### src/rtl/fifo_arb_pkg.sv
// Shared types and default sizes for the FIFO write-side arbiter and the FIFO top.
package fifo_arb_pkg;

  typedef enum logic [0:0] {
    IDLE  = 1'b0,
    BURST = 1'b1
  } arb_state_t;

  localparam int DATASIZE_DEF = 8;
  localparam int ADDRSIZE_DEF = 4;
  localparam int NREQ_DEF     = 4;
  localparam int MAXBURST_DEF = 4;

endpackage

### src/rtl/fifo_wr_arbiter_if.sv
// Requester-side and FIFO-write-side signals of the write arbiter.
// slave = arbiter side, master = producers/FIFO side.
interface fifo_wr_arbiter_if
  import fifo_arb_pkg::*;
#(
  parameter int NREQ     = NREQ_DEF,
  parameter int DATASIZE = DATASIZE_DEF
);
  localparam int IDXW = $clog2(NREQ);

  logic [NREQ-1:0]          req;
  logic [NREQ*DATASIZE-1:0] req_data;
  logic [NREQ-1:0]          gnt;
  logic                     winc;
  logic [DATASIZE-1:0]      wdata;
  logic                     wfull;
  logic                     busy;
  logic [IDXW-1:0]          owner;

  modport slave  (input  req, req_data, wfull, output gnt, winc, wdata, busy, owner);
  modport master (output req, req_data, wfull, input  gnt, winc, wdata, busy, owner);

endinterface

### src/rtl/fifo_wr_arbiter_chk.sv
// Invariant checker for the write arbiter; simulation-only properties.
module fifo_wr_arbiter_chk #(
  parameter int NREQ     = 4,
  parameter int MAXBURST = 4,
  parameter int CNTW     = 3
) (
  input logic            clk,
  input logic            rst,
  input logic            winc,
  input logic            wfull,
  input logic [NREQ-1:0] gnt,
  input logic [CNTW-1:0] burst_cnt
);

  a_no_write_when_full: assert property (@(posedge clk) disable iff (rst) !(winc && wfull));
  a_gnt_onehot0:        assert property (@(posedge clk) disable iff (rst) $onehot0(gnt));
  a_gnt_implies_winc:   assert property (@(posedge clk) disable iff (rst) (gnt != {NREQ{1'b0}}) |-> winc);
  a_burst_cnt_bound:    assert property (@(posedge clk) disable iff (rst) int'(burst_cnt) < MAXBURST);

endmodule

### src/rtl/fifo_wr_arbiter_rr_pick.sv
// Round-robin pick: first requester with req set, searching cyclically
// from the one after the last owner. Purely combinational.
module rr_pick #(
  parameter int NREQ = 4,
  parameter int IDXW = 2
) (
  input  logic [NREQ-1:0] req,
  input  logic [IDXW-1:0] owner,
  output logic [IDXW-1:0] next_idx,
  output logic            any_req
);

  logic            found;
  logic [IDXW-1:0] cand;

  // Walk owner+1 .. owner+NREQ (mod NREQ) and latch the first hit.
  always_comb begin
    next_idx = owner;
    found    = 1'b0;
    cand     = owner;
    for (int k = 1; k <= NREQ; k++) begin
      cand     = IDXW'((int'(owner) + k) % NREQ);
      next_idx = (!found && req[cand]) ? cand : next_idx;
      found    = found | req[cand];
    end
    any_req = |req;
  end

endmodule

### src/rtl/fifo_wr_arbiter.sv
// Round-robin arbiter sharing the FIFO write port between NREQ requesters.
// One idle cycle arbitrates, then the owner writes up to MAXBURST words.
module fifo_wr_arbiter
  import fifo_arb_pkg::*;
#(
  parameter int NREQ     = NREQ_DEF,
  parameter int DATASIZE = DATASIZE_DEF,
  parameter int MAXBURST = MAXBURST_DEF
) (
  input logic               wclk,
  input logic               wrst,
  fifo_wr_arbiter_if.slave  bus
);

  localparam int IDXW = $clog2(NREQ);
  localparam int CNTW = $clog2(MAXBURST) + 1;

  arb_state_t      state_r, state_nxt;
  logic [IDXW-1:0] owner_r, owner_nxt, pick_idx;
  logic [CNTW-1:0] burst_cnt_r, burst_cnt_nxt;
  logic            any_req;
  logic            winc_s;
  logic [NREQ-1:0] gnt_s;

  rr_pick #(.NREQ(NREQ), .IDXW(IDXW)) u_pick (
    .req      (bus.req),
    .owner    (owner_r),
    .next_idx (pick_idx),
    .any_req  (any_req)
  );

  // Next state, burst counter and write enable; reset suppresses the write in its own cycle.
  always_comb begin
    state_nxt     = state_r;
    owner_nxt     = owner_r;
    burst_cnt_nxt = burst_cnt_r;
    winc_s        = 1'b0;
    case (state_r)
      IDLE: begin
        if (any_req) begin
          owner_nxt     = pick_idx;
          burst_cnt_nxt = {CNTW{1'b0}};
          state_nxt     = BURST;
        end else begin
          state_nxt = IDLE;
        end
      end
      BURST: begin
        if (!bus.req[owner_r]) begin
          state_nxt = IDLE;
        end else if (bus.wfull || wrst) begin
          state_nxt = BURST;
        end else begin
          winc_s = 1'b1;
          if (burst_cnt_r == CNTW'(MAXBURST - 1)) begin
            state_nxt     = IDLE;
            burst_cnt_nxt = {CNTW{1'b0}};
          end else begin
            burst_cnt_nxt = burst_cnt_r + {{(CNTW-1){1'b0}}, 1'b1};
          end
        end
      end
      default: begin
        state_nxt = IDLE;
      end
    endcase
  end

  assign gnt_s = winc_s ? ({{(NREQ-1){1'b0}}, 1'b1} << owner_r) : {NREQ{1'b0}};

  // State, owner and burst counter registers; owner resets to the last index so requester 0 wins first.
  always_ff @(posedge wclk) begin
    if (wrst) begin
      state_r     <= IDLE;
      owner_r     <= IDXW'(NREQ - 1);
      burst_cnt_r <= {CNTW{1'b0}};
    end else begin
      state_r     <= state_nxt;
      owner_r     <= owner_nxt;
      burst_cnt_r <= burst_cnt_nxt;
    end
  end

  assign bus.winc  = winc_s;
  assign bus.gnt   = gnt_s;
  assign bus.wdata = bus.req_data[owner_r*DATASIZE +: DATASIZE];
  assign bus.busy  = (state_r == BURST);
  assign bus.owner = owner_r;

  fifo_wr_arbiter_chk #(.NREQ(NREQ), .MAXBURST(MAXBURST), .CNTW(CNTW)) u_chk (
    .clk       (wclk),
    .rst       (wrst),
    .winc      (winc_s),
    .wfull     (bus.wfull),
    .gnt       (gnt_s),
    .burst_cnt (burst_cnt_r)
  );

endmodule

### src/flat_wrapper.sv
// flat-port wrapper written by rule: the top's interface ports become plain ports
module fifo_wr_arbiter_flat import fifo_arb_pkg::*;
#(
  parameter int NREQ     = NREQ_DEF,
  parameter int DATASIZE = DATASIZE_DEF,
  parameter int MAXBURST = MAXBURST_DEF
)
  (wclk, wrst, bus_req, bus_req_data, bus_wfull, bus_gnt, bus_winc, bus_wdata, bus_busy, bus_owner);
  fifo_wr_arbiter_if #(.NREQ(NREQ), .DATASIZE(DATASIZE)) bus_i ();
  input logic wclk;
  input logic wrst;
  input wire logic [$bits(bus_i.req)-1:0] bus_req;
  input wire logic [$bits(bus_i.req_data)-1:0] bus_req_data;
  input wire logic [$bits(bus_i.wfull)-1:0] bus_wfull;
  output wire logic [$bits(bus_i.gnt)-1:0] bus_gnt;
  output wire logic [$bits(bus_i.winc)-1:0] bus_winc;
  output wire logic [$bits(bus_i.wdata)-1:0] bus_wdata;
  output wire logic [$bits(bus_i.busy)-1:0] bus_busy;
  output wire logic [$bits(bus_i.owner)-1:0] bus_owner;
  assign bus_i.req = bus_req;
  assign bus_i.req_data = bus_req_data;
  assign bus_i.wfull = bus_wfull;
  assign bus_gnt = bus_i.gnt;
  assign bus_winc = bus_i.winc;
  assign bus_wdata = bus_i.wdata;
  assign bus_busy = bus_i.busy;
  assign bus_owner = bus_i.owner;
  fifo_wr_arbiter #(.NREQ(NREQ), .DATASIZE(DATASIZE), .MAXBURST(MAXBURST)) u_core (.wclk(wclk), .wrst(wrst), .bus(bus_i));
endmodule
### config.mk
export PLATFORM = ihp-sg13g2
export DESIGN_NAME = fifo_wr_arbiter_flat
export DESIGN_NICKNAME = d
export VERILOG_FILES = /design/src/rtl/fifo_arb_pkg.sv /design/src/rtl/fifo_wr_arbiter_if.sv /design/src/rtl/fifo_wr_arbiter_chk.sv /design/src/rtl/fifo_wr_arbiter_rr_pick.sv /design/src/rtl/fifo_wr_arbiter.sv /design/src/flat_wrapper.sv
export SDC_FILE = /design/constraint.sdc
export NUM_CORES = 1
export LEC_CHECK = 0
export ABC_AREA = 0
export ABC_CLOCK_PERIOD_IN_PS = 1000
export BUFFER_PORTS_ARGS = -buffer_cell sg13g2_buf_4
export CORE_MARGIN = 25
export CORE_UTILIZATION = 30
export DETAILED_ROUTE_END_ITERATION = 10
export GPL_TIMING_DRIVEN = 0
export PLACE_DENSITY = 0.69
export SLEW_MARGIN = 20
export SYNTH_ARGS = -nofsm -noshare
export SYNTH_HDL_FRONTEND = slang
export SYNTH_SLANG_ARGS = --single-unit
### constraint.sdc
create_clock -name wclk -period 1 [get_ports wclk]
set_input_delay 0.2 -clock wclk [delete_from_list [all_inputs] [get_ports wclk]]
set_output_delay 0.2 -clock wclk [all_outputs]
set_load 0.05 [all_outputs]
==> reports/qor.yml, run 1 <==
outcome:
  status: "finished with violations"
  violations: "negative setup slack"
layout:
  syn_to_final_growth_pct: 98.0
  fillers: 183
  antenna_cells: 0
  final_cells: 158
  design_area_mm2: 0.00247
  regArea_um2: 298
  drive_gt1_frac: 0.487
  multi_input_area_um2: 860
  fin_nets: 198
drt:
  drc_errors: 0
  wl_per_cell_um: 30.3
  final_antenna_net_count: 0
  via_count: 922
  metal4_length_um: 127
  wl_metal2_mm: 2.29
  firstDrtPassIters: 4
  metal3_length_mm: 2.37
  drt-total-wl_mm: 4.79
  vias_per_cell: 5.84
  drt_iter0_drc: 62
floorplan:
  die-area_mm2: 0.0131
  fp.coreArea_mm2: 0.00386
  start_util: 0.324
  rows: 16
  taps: 0
  fp.dieH_um: 115
  ios: 55
  die_x_um: 115
synthesis:
  synth_area_mm2: 0.00125
  ys_seq_elements: 6
  synth_top_area_cell: "mux4_1"
  seq_area_frac_synth: 0.235
  postSynthAreaPerCell_um2: 16.0
  synth_area_leaders: "mux4_1, dfrbpq_1, nor2_1, nand3_1, buf_16"
  yosys_warnings: 1
  synthCells: 78
  synth_top_area_share: 0.274
  synth_cell_types: 26
clock_network:
  cts_max_level: 1
  cts_hold_buf: 0
  clk_pin_slew_ps: 50
  cts_max_path_buffers: 2
  cts_tree: "built"
  cts_buffers: 3
  clock-sinks: 6
  cts_root_buf: "buf_2"
  clock_latency_ps: 150
setup_path:
  arrival_ps: 930
  end_kind: "output pin"
  required_ps: 800
  crit_type: "reg2out"
  cp_max_fo: 8
  crit_path_start_kind: "flop"
sta:
  period_share: 1.13
  setup_slack_ps: -128
  fin_tns_setup_ps: -1300
  finClkSkew_ps: 11.8
  timing.hold.ws_ps: 183
  fin_crit_ps: 1130
  max_slew_margin: 0.943
  setup-violations-final: 15
  report.final.slew_viol_count: 0
  rsz0062_at_grt: "yes"
  drv_fanout: 0
  max_freq_mhz: 886
  worst_slew_pin_slew_ps: 143
  hold_viol: 0
power:
  leakage_nw: 117
  ir_drop_v: 0.00609
  power_density_mw_per_mm2: 543
flow_run:
  max_cap_viol_count: 0
global_route:
  grt_pass1_vias: 883
  grt_max_degree: 9
  grt_first_pass_wirelength_mm: 6.79
  grt_overflow_total: 0
  antenna_found_initial: 0
  grt_use_total: 0.0491
placement:
  port_buffers: 53
  dpl_cell_area_mm2: 0.00216
  dp_cells: 140
  routabilityCongestion: 0.582
  hpwl_mm: 3.88
  pre_cts_slack_ps: -580
min_path:
  hold_class: "in2reg"
==> worst paths after layout <==
path,from,to,slack (ps),cells past startpoint
worst max-delay path,u_core.bus.owner[1],bus_wdata[2],-130,5
worst min-delay path,wrst,u_core.bus.busy,180,2
worst max register to register,u_core.bus.owner[1],u_core.bus.owner[0],-50,7
worst min register to register,u_core.burst_cnt_r[2],u_core.burst_cnt_r[2],310,2
==> synthesized netlist by cell type, drive strengths merged <==
library cell / number
nor2b: 5
or2: 1
nand2: 4
inv: 6
mux4: 9
nand3b: 1
nor3: 4
tiehi: 1
a21oi: 3
nor4: 1
nand3: 6
a221oi: 1
a21o: 2
o21ai: 5
a22oi: 3
and3: 2
nor2: 9
nand2b: 3
buf: 4
nand4: 1
or3: 1
dfrbpq: 6
==> state kept, by name, indices dropped and copies added, names as in the netlist <==
register	flops
u_core.bus.busy	1
u_core.burst_cnt_r	3
u_core.bus.owner	2
==> power breakdown <==
group	switching (mW)	internal, mW	total, mW
clock	0.0610	0.0702	0.131
sequential	0.0224	0.346	0.369
combinational	0.363	0.481	0.844
==> critical path, cell delays in order (launching register included) <==
cell	delay (ps)
dfrbpq_2	220
buf_16	80
buf_16	60
buf_16	70
mux4_1	240
buf_8	100
==> routing by layer <==
layer,vias up,part of all wire,global-route usage
Metal4,0,0.026,0
Metal5,-,0,0
Metal1,460,-,-
Metal2,430,0.48,0.120
Metal3,32,0.49,0.0813
==> kinds of logic after synthesis <==
kind of cell           after synthesis  share of synthesized area
AND/OR/NAND/NOR                     38                      0.274
AO/OA/AOI/OAI                       14                      0.116
buffers and inverters               10                     0.0943
multiplexers                         9                      0.274
flip-flops                           6                      0.235
other                                1                    0.00581
==> area by class of cell <==
type,instances,area share
tie,6,0.0176
multi-input combinational,61,0.348
clock buffer,4,0.0139
timing repair buffer,71,0.431
inverter,6,0.0139
buffer,4,0.0557
sequential,6,0.120
==> timing repair <==
action	CTS	global route
setup buffers	12	3
cloned	0	0
endpoints found under the hold margin	0	0
endpoints found under the setup margin	16	18
resized for setup	20	5
pin swaps	2	2
==> per-stage QoR <==
stage,power (mW),utilization
after floorplan,0.827,-
after global placement,1.06,0.553
after detailed placement,1.08,0.561
after CTS,1.36,0.641
after global routing,1.40,0.641
final,1.34,0.641
==> placed cells by master (no fill, tap or decap) <==
master,synthesis,routed
and3_2,0,1
a21oi_1,3,3
nor2b_2,1,2
buf_16,1,4
nor4_2,0,1
tiehi,1,6
nand2_1,4,4
dfrbpq_2,0,2
o21ai_1,5,5
nor2_2,0,2
nand3_1,6,6
mux4_1,9,9
nor2_1,9,7
buf_1,1,12
nand2b_1,3,3
a221oi_1,1,1
a21o_1,2,2
nor3_1,4,3
or3_1,1,1
buf_4,0,44
dfrbpq_1,6,4
nand4_1,1,1
nand3b_1,1,1
inv_1,6,5
or2_1,1,1
buf_2,1,8
buf_8,1,11
nor3_2,0,1
nor2b_1,4,3
inv_2,0,1
and3_1,2,1
a22oi_1,3,3
Power figures use the tool's default switching activity.
==> inputs of run 2 (changes only) <==
--- a/config.mk
+++ b/config.mk
@@ -8,11 +8,13 @@
 export ABC_AREA = 0
 export ABC_CLOCK_PERIOD_IN_PS = 1000
 export BUFFER_PORTS_ARGS = -buffer_cell sg13g2_buf_4
+export CELL_PAD_IN_SITES_DETAIL_PLACEMENT = 1
+export CELL_PAD_IN_SITES_GLOBAL_PLACEMENT = 1
 export CORE_MARGIN = 25
-export CORE_UTILIZATION = 30
+export CORE_UTILIZATION = 28
 export DETAILED_ROUTE_END_ITERATION = 10
 export GPL_TIMING_DRIVEN = 0
-export PLACE_DENSITY = 0.69
+export PLACE_DENSITY = 0.84
 export SLEW_MARGIN = 20
 export SYNTH_ARGS = -nofsm -noshare
 export SYNTH_HDL_FRONTEND = slang
==> run 2 against run 1 <==
Against the previous run: clock power decreased by 15%; core utilization decreased by 5.2 points; the run still ends with negative setup slack unresolved; largest cell class unchanged; final area increased by 1.3%; non-clock buffer count increased by 2; largest power group unchanged; register-to-register slack got worse by 80 ps.
==> reports/qor.yml, run 2 (synthesis gave the netlist of run 1 again) <==
outcome:
  status: "finished with violations"
  violations: "negative setup slack"
layout:
  design_area_mm2: 0.00251  # +1.3%
  fin_nets: 200  # +1.0%
  largest_reg_flops: 3  # unchanged
  final_common_cell: "buf_4"
  drive_gt1_frac: 0.516  # +0.0284
  utilization: 0.589  # -0.0519
  mostFrequentLayoutCells: "buf_4, buf_8, buf_1, mux4_1, buf_2"
  syn_to_final_growth_pct: 101
  multi_input_area_um2: 867  # +0.84%
  antenna_cells: 0  # unchanged
  fillers: 292  # +60%
  final_cells: 159  # +0.63%
  largest_register: "u_core.burst_cnt_r"
  regArea_um2: 298  # unchanged
placement:
  dpl_cell_area_mm2: 0.00216  # unchanged
  hpwl_mm: 4.28  # +10%
  routabilityCongestion: 0.670  # +15%
  port_buffers: 53  # unchanged
  pre_cts_slack_ps: -576  # +4.09 ps
  dp_cells: 140  # unchanged
setup_path:
  worst_r2r_startpoint: "u_core.bus.owner[1]"
  crit_path_start_kind: "flop"
  critPathMaxStageDelay_ps: 210  # -30 ps
  required_ps: 800  # about the same
  crit_type: "reg2out"
  critPathSlowestCell: "dfrbpq_2"
  cp_max_fo: 4  # -4
  worst-path-stages: 5  # unchanged
  timing.critical_path.buf_inv: 3  # -1
  r2r_cells: 8  # +1
  rrSetupSlack_ps: -130  # -80 ps
  regToRegEndpoint: "u_core.burst_cnt_r[1]"
  path_cells: "buf_1, buf_8, mux4_1, and3_2, buf_8"
  cp_top_family: "buffers and inverters"
  arrival_ps: 950  # +20 ps
  end_kind: "output pin"
  cpMostUsedCell: "buf_8"
min_path:
  hold_depth: 2  # unchanged
  hold_class: "in2reg"
  holdPathEnd: "u_core.bus.busy"
  hp-start: "wrst"
drt:
  drt-total-wl_mm: 5.56  # +16%
  firstDrtPassIters: 4  # unchanged
  vias_per_cell: 5.91  # +1.3%
  drt_iter0_drc: 45  # -27%
  via_count: 940  # +2.0%
  final_antenna_net_count: 0  # unchanged
  drc_errors: 0  # unchanged
  wl_per_cell_um: 35.0  # +15%
sta:
  finClkSkew_ps: 2.09  # -9.72 ps
  period_share: 1.15  # +0.0211
  worst_slew_pin_slew_ps: 179  # +36.3 ps
  fin_crit_ps: 1150  # +21.1 ps
  timing.hold.ws_ps: 207  # +23.8 ps
  fin_tns_setup_ps: -1970  # -664 ps
  setup-violations-final: 18  # +3
  drv_fanout: 0  # unchanged
  rsz0062_at_grt: "yes"
  max_slew_margin: 0.928  # -0.0145
  max_freq_mhz: 870  # -1.8%
  hold_viol: 0  # unchanged
  report.final.slew_viol_count: 0  # unchanged
  setup_slack_ps: -149  # -21.1 ps
floorplan:
  fp.coreArea_mm2: 0.00426  # +10%
  ios: 55  # unchanged
  taps: 0  # unchanged
  fp.dieH_um: 117  # +2.0%
  rows: 17  # +1
  die-area_mm2: 0.0136  # +4.0%
  start_util: 0.294  # -0.0301
  die_x_um: 117  # +2.0%
global_route:
  grt_max_degree: 9  # unchanged
  grt_overflow_total: 0  # unchanged
  grt_first_pass_wirelength_mm: 8.22  # +21%
  antenna_found_initial: 0  # unchanged
  grt_use_total: 0.0562  # +0.00706
  grt_pass1_vias: 980  # +11%
power:
  total_power_mw: 1.35  # +0.66%
  leakage_nw: 117  # -0.29%
  power_density_mw_per_mm2: 539  # -0.65%
  ir_drop_v: 0.00435  # -29%
clock_network:
  cts_tree: "built"
  clock_latency_ps: 140  # about the same
  cts_buffers: 3  # unchanged
  clock-sinks: 6  # unchanged
  cts_max_level: 1  # unchanged
  cts_max_path_buffers: 2  # unchanged
  cts_hold_buf: 0  # unchanged
  clk_pin_slew_ps: 40  # about the same
  cts_root_buf: "buf_2"
flow_run:
  max_cap_viol_count: 0  # unchanged
==> run 2: changes by cell type in the layout (fill, tap and decap cells not counted), sizes merged <==
cell,previous run,this run
buf,79,80
==> run 2: final cells by class <==
type                    count  share of cell area
tie cells                   6              0.0174
flip-flops and latches      6               0.119
inverters                   6              0.0137
clock buffers               3              0.0109
multi-input cells          61               0.346
plain buffers               4              0.0550
repair buffers             73               0.438
==> run 2: metal layers <==
| metal | GRT usage | up-vias | routed length [µm] |
|---|---|---|---|
| Metal2 | 0.147 | 451 | 2960 |
| Metal4 | 0 | 0 | 141 |
| Metal1 | - | 462 | - |
| Metal5 | 0 | - | 0 |
| Metal3 | 0.0850 | 27 | 2460 |
==> run 2: worst max path at each step <==
stage / startpoint / end / slack (ps)
after floorplan: u_core.bus.busy / bus_gnt[0] / -80
after global placement: bus_req[1] / u_core.bus.owner[0] / -60
after detailed placement: u_core.bus.owner[1] / bus_wdata[4] / -580
after CTS: u_core.bus.owner[1] / bus_wdata[4] / -190
after global routing: u_core.bus.owner[1] / bus_wdata[5] / -190
final: u_core.bus.owner[1] / bus_winc / -150
==> run 2: where the power goes <==
group | switching (mW) | internal, mW | total (mW)
combinational | 0.375 | 0.497 | 0.872
sequential | 0.0227 | 0.346 | 0.369
clock | 0.0521 | 0.0588 | 0.111
==> run 2: repair_timing <==
item,in CTS,in global routing
endpoints found under the setup margin,16,18
resized for setup,19,10
pin swaps,3,2
setup buffers,12,5
==> run 2: worst register-to-register path, stage delays in order (launching register included) <==
cell,delay (ps)
dfrbpq_2,220
buf_1,110
buf_8,90
mux4_1,150
and3_2,130
buf_1,80
nor2b_2,70
o21ai_1,70
o21ai_1,90
==> inputs of run 3 (changes only) <==
--- a/config.mk
+++ b/config.mk
@@ -12,9 +12,10 @@
 export CELL_PAD_IN_SITES_GLOBAL_PLACEMENT = 1
 export CORE_MARGIN = 25
 export CORE_UTILIZATION = 28
+export CTS_BUF_LIST = sg13g2_buf_16
 export DETAILED_ROUTE_END_ITERATION = 10
 export GPL_TIMING_DRIVEN = 0
-export PLACE_DENSITY = 0.84
+export PLACE_DENSITY_LB_ADDON = 0.12
 export SLEW_MARGIN = 20
 export SYNTH_ARGS = -nofsm -noshare
 export SYNTH_HDL_FRONTEND = slang
==> run 3 against run 2 <==
Against the previous run: the run still ends with negative setup slack unresolved; routed wire length is 5.9% lower; register-to-register slack better by 40 ps; clock skew is 1.1 ps lower; sequential cell count stayed put; sequential power hardly changed; cell count is 4.4% higher; count of clock-buffer cells in the layout stayed put; combinational power is 8.6% higher; via count is 5.1% lower; hold slack better by 23 ps; clock power grew to 4.9 times the previous value; highest routed layer unchanged.
==> reports/qor.yml, run 3 (synthesis gave the netlist of run 1 again) <==
min_path:
  hp-start: "wrst"
  hold_depth: 2  # unchanged
  hold_class: "in2reg"
drt:
  metal4_length_um: 27  # -81%
  vias_per_cell: 5.37  # -9.1%
  topRoutingLayerUsed: "Metal4"
  metal3_length_mm: 2.17  # -12%
  drt-total-wl_mm: 5.23  # -5.9%
  via_count: 892  # -5.1%
  drc_errors: 0  # unchanged
  wl_metal2_mm: 3.04  # +2.7%
  drt_iter0_drc: 30  # -33%
  final_antenna_net_count: 0  # unchanged
  wl_per_cell_um: 31.5  # -9.9%
  firstDrtPassIters: 4  # unchanged
floorplan:
  fp.dieH_um: 117  # unchanged
  die_x_um: 117  # unchanged
  die-area_mm2: 0.0136  # unchanged
  fp.coreArea_mm2: 0.00426  # unchanged
  start_util: 0.294  # unchanged
  taps: 0  # unchanged
  rows: 17  # unchanged
  ios: 55  # unchanged
sta:
  period_share: 1.10  # -0.0469
  fin_crit_ps: 1100  # -46.9 ps
  worst_slew_pin_slew_ps: 166  # -13.2 ps
  fin_tns_setup_ps: -1200  # +766 ps
  setup-violations-final: 18  # unchanged
  timing.hold.ws_ps: 231  # +23.3 ps
  rsz0062_at_grt: "yes"
  drv_fanout: 0  # unchanged
  max_freq_mhz: 907  # +4.2%
  setup_slack_ps: -103  # +46.9 ps
  hold_viol: 0  # unchanged
  report.final.slew_viol_count: 0  # unchanged
  max_slew_margin: 0.934  # +0.00526
  finClkSkew_ps: 1.02  # -1.07 ps
setup_path:
  cp_max_fo: 7  # +3
  crit_type: "reg2out"
  crit_path_start_kind: "flop"
  cp_top_family: "buffers and inverters"
  r2r_cells: 8  # unchanged
  critPathMaxStageDelay_ps: 240  # +30 ps
  path_cells: "buf_16, buf_16, buf_16, mux4_1, buf_8"
  end_kind: "output pin"
  arrival_ps: 900  # -50 ps
  worst-path-stages: 5  # unchanged
  cpMostUsedCell: "buf_16"
  worst_r2r_startpoint: "u_core.bus.owner[1]"
  required_ps: 800  # about the same
  critPathSlowestCell: "mux4_1"
  cp-startpoint: "u_core.bus.owner[1]"
  timing.critical_path.buf_inv: 4  # +1
layout:
  final_cells: 166  # +4.4%
  largest_register: "u_core.burst_cnt_r"
  fillers: 258  # -12%
  drive_gt1_frac: 0.488  # -0.0278
  syn_to_final_growth_pct: 120
  mostFrequentLayoutCells: "buf_4, buf_8, buf_1, mux4_1"
  fin_nets: 206  # +3.0%
  antenna_cells: 0  # unchanged
  final_common_cell: "buf_4"
  largest_reg_flops: 3  # unchanged
  utilization: 0.645  # +0.0563
clock_network:
  clock-sinks: 6  # unchanged
  clock_latency_ps: 120  # -20 ps
  cts_buffers: 3  # unchanged
  clk_pin_slew_ps: 20  # -20 ps
  cts_max_path_buffers: 2  # unchanged
  cts_tree: "built"
  cts_max_level: 1  # unchanged
  cts_root_buf: "buf_16"
global_route:
  grt_use_total: 0.0500  # -0.00619
  grt_max_degree: 9  # unchanged
  grt_pass1_vias: 896  # -8.6%
  grt_overflow_total: 0  # unchanged
  antenna_found_initial: 0  # unchanged
  grt_first_pass_wirelength_mm: 7.39  # -10%
outcome:
  status: "finished with violations"
  violations: "negative setup slack"
placement:
  hpwl_mm: 4.14  # -3.3%
  routabilityCongestion: 0.602  # -10%
  port_buffers: 53  # unchanged
  dp_cells: 140  # unchanged
flow_run:
  max_cap_viol_count: 0  # unchanged
power:
  leakage_nw: 112  # -3.7%
  power_density_mw_per_mm2: 676  # +25%
  total_power_mw: 1.86  # +37%
  ir_drop_v: 0.00561  # +29%
[run 3: changes by cell type in the layout (fill, tap and decap cells not counted), sizes merged]
| cell | previous run | this run |
|---|---|---|
| buf | 80 | 86 |
| inv | 6 | 7 |
[run 3: worst paths after layout]
kind	end	slack (ps)
worst min register to register	u_core.burst_cnt_r[2]	290
worst max register to register	u_core.burst_cnt_r[1]	-90
worst max-delay path	bus_wdata[5]	-100
worst min-delay path	u_core.bus.busy	230
[run 3: report_power, final]
group	internal [mW]	switching (mW)
Clock	0.438	0.102
Sequential	0.348	0.0207
Combinational	0.563	0.384
[run 3: metal layers]
| layer | GRT usage | up-vias |
|---|---|---|
| Metal1 | - | 473 |
| Metal2 | 0.130 | 409 |
| Metal3 | 0.0767 | 10 |
| Metal4 | 0 | 0 |
| Metal5 | 0 | - |
[run 3: final cells by class]
class                   count  area (µm²)  area share
clock buffers               3         136      0.0495
flip-flops and latches      6         298       0.108
repair buffers             79        1230       0.446
plain buffers               4         138      0.0502
multi-input cells          61         862       0.314
inverters                   6        38.1      0.0139
clock inverters             1        5.44     0.00198
tie cells                   6        43.5      0.0159
[run 3: metrics by stage]
stage               area [µm²]  setup WS [ps]
floorplan                 1370          -83.3
global placement          2140          -48.7
detailed placement        2160           -565
CTS                       2610           -162
global route              2750           -143
finish                    2750           -103
[run 3: what timing repair did]
| action | CTS | global route |
|---|---|---|
| hold buffers | 0 | 0 |
| endpoints found under the setup margin | 15 | 18 |
| pin swaps | 4 | 2 |
| setup buffers | 13 | 11 |
| gates resized for setup | 23 | 16 |
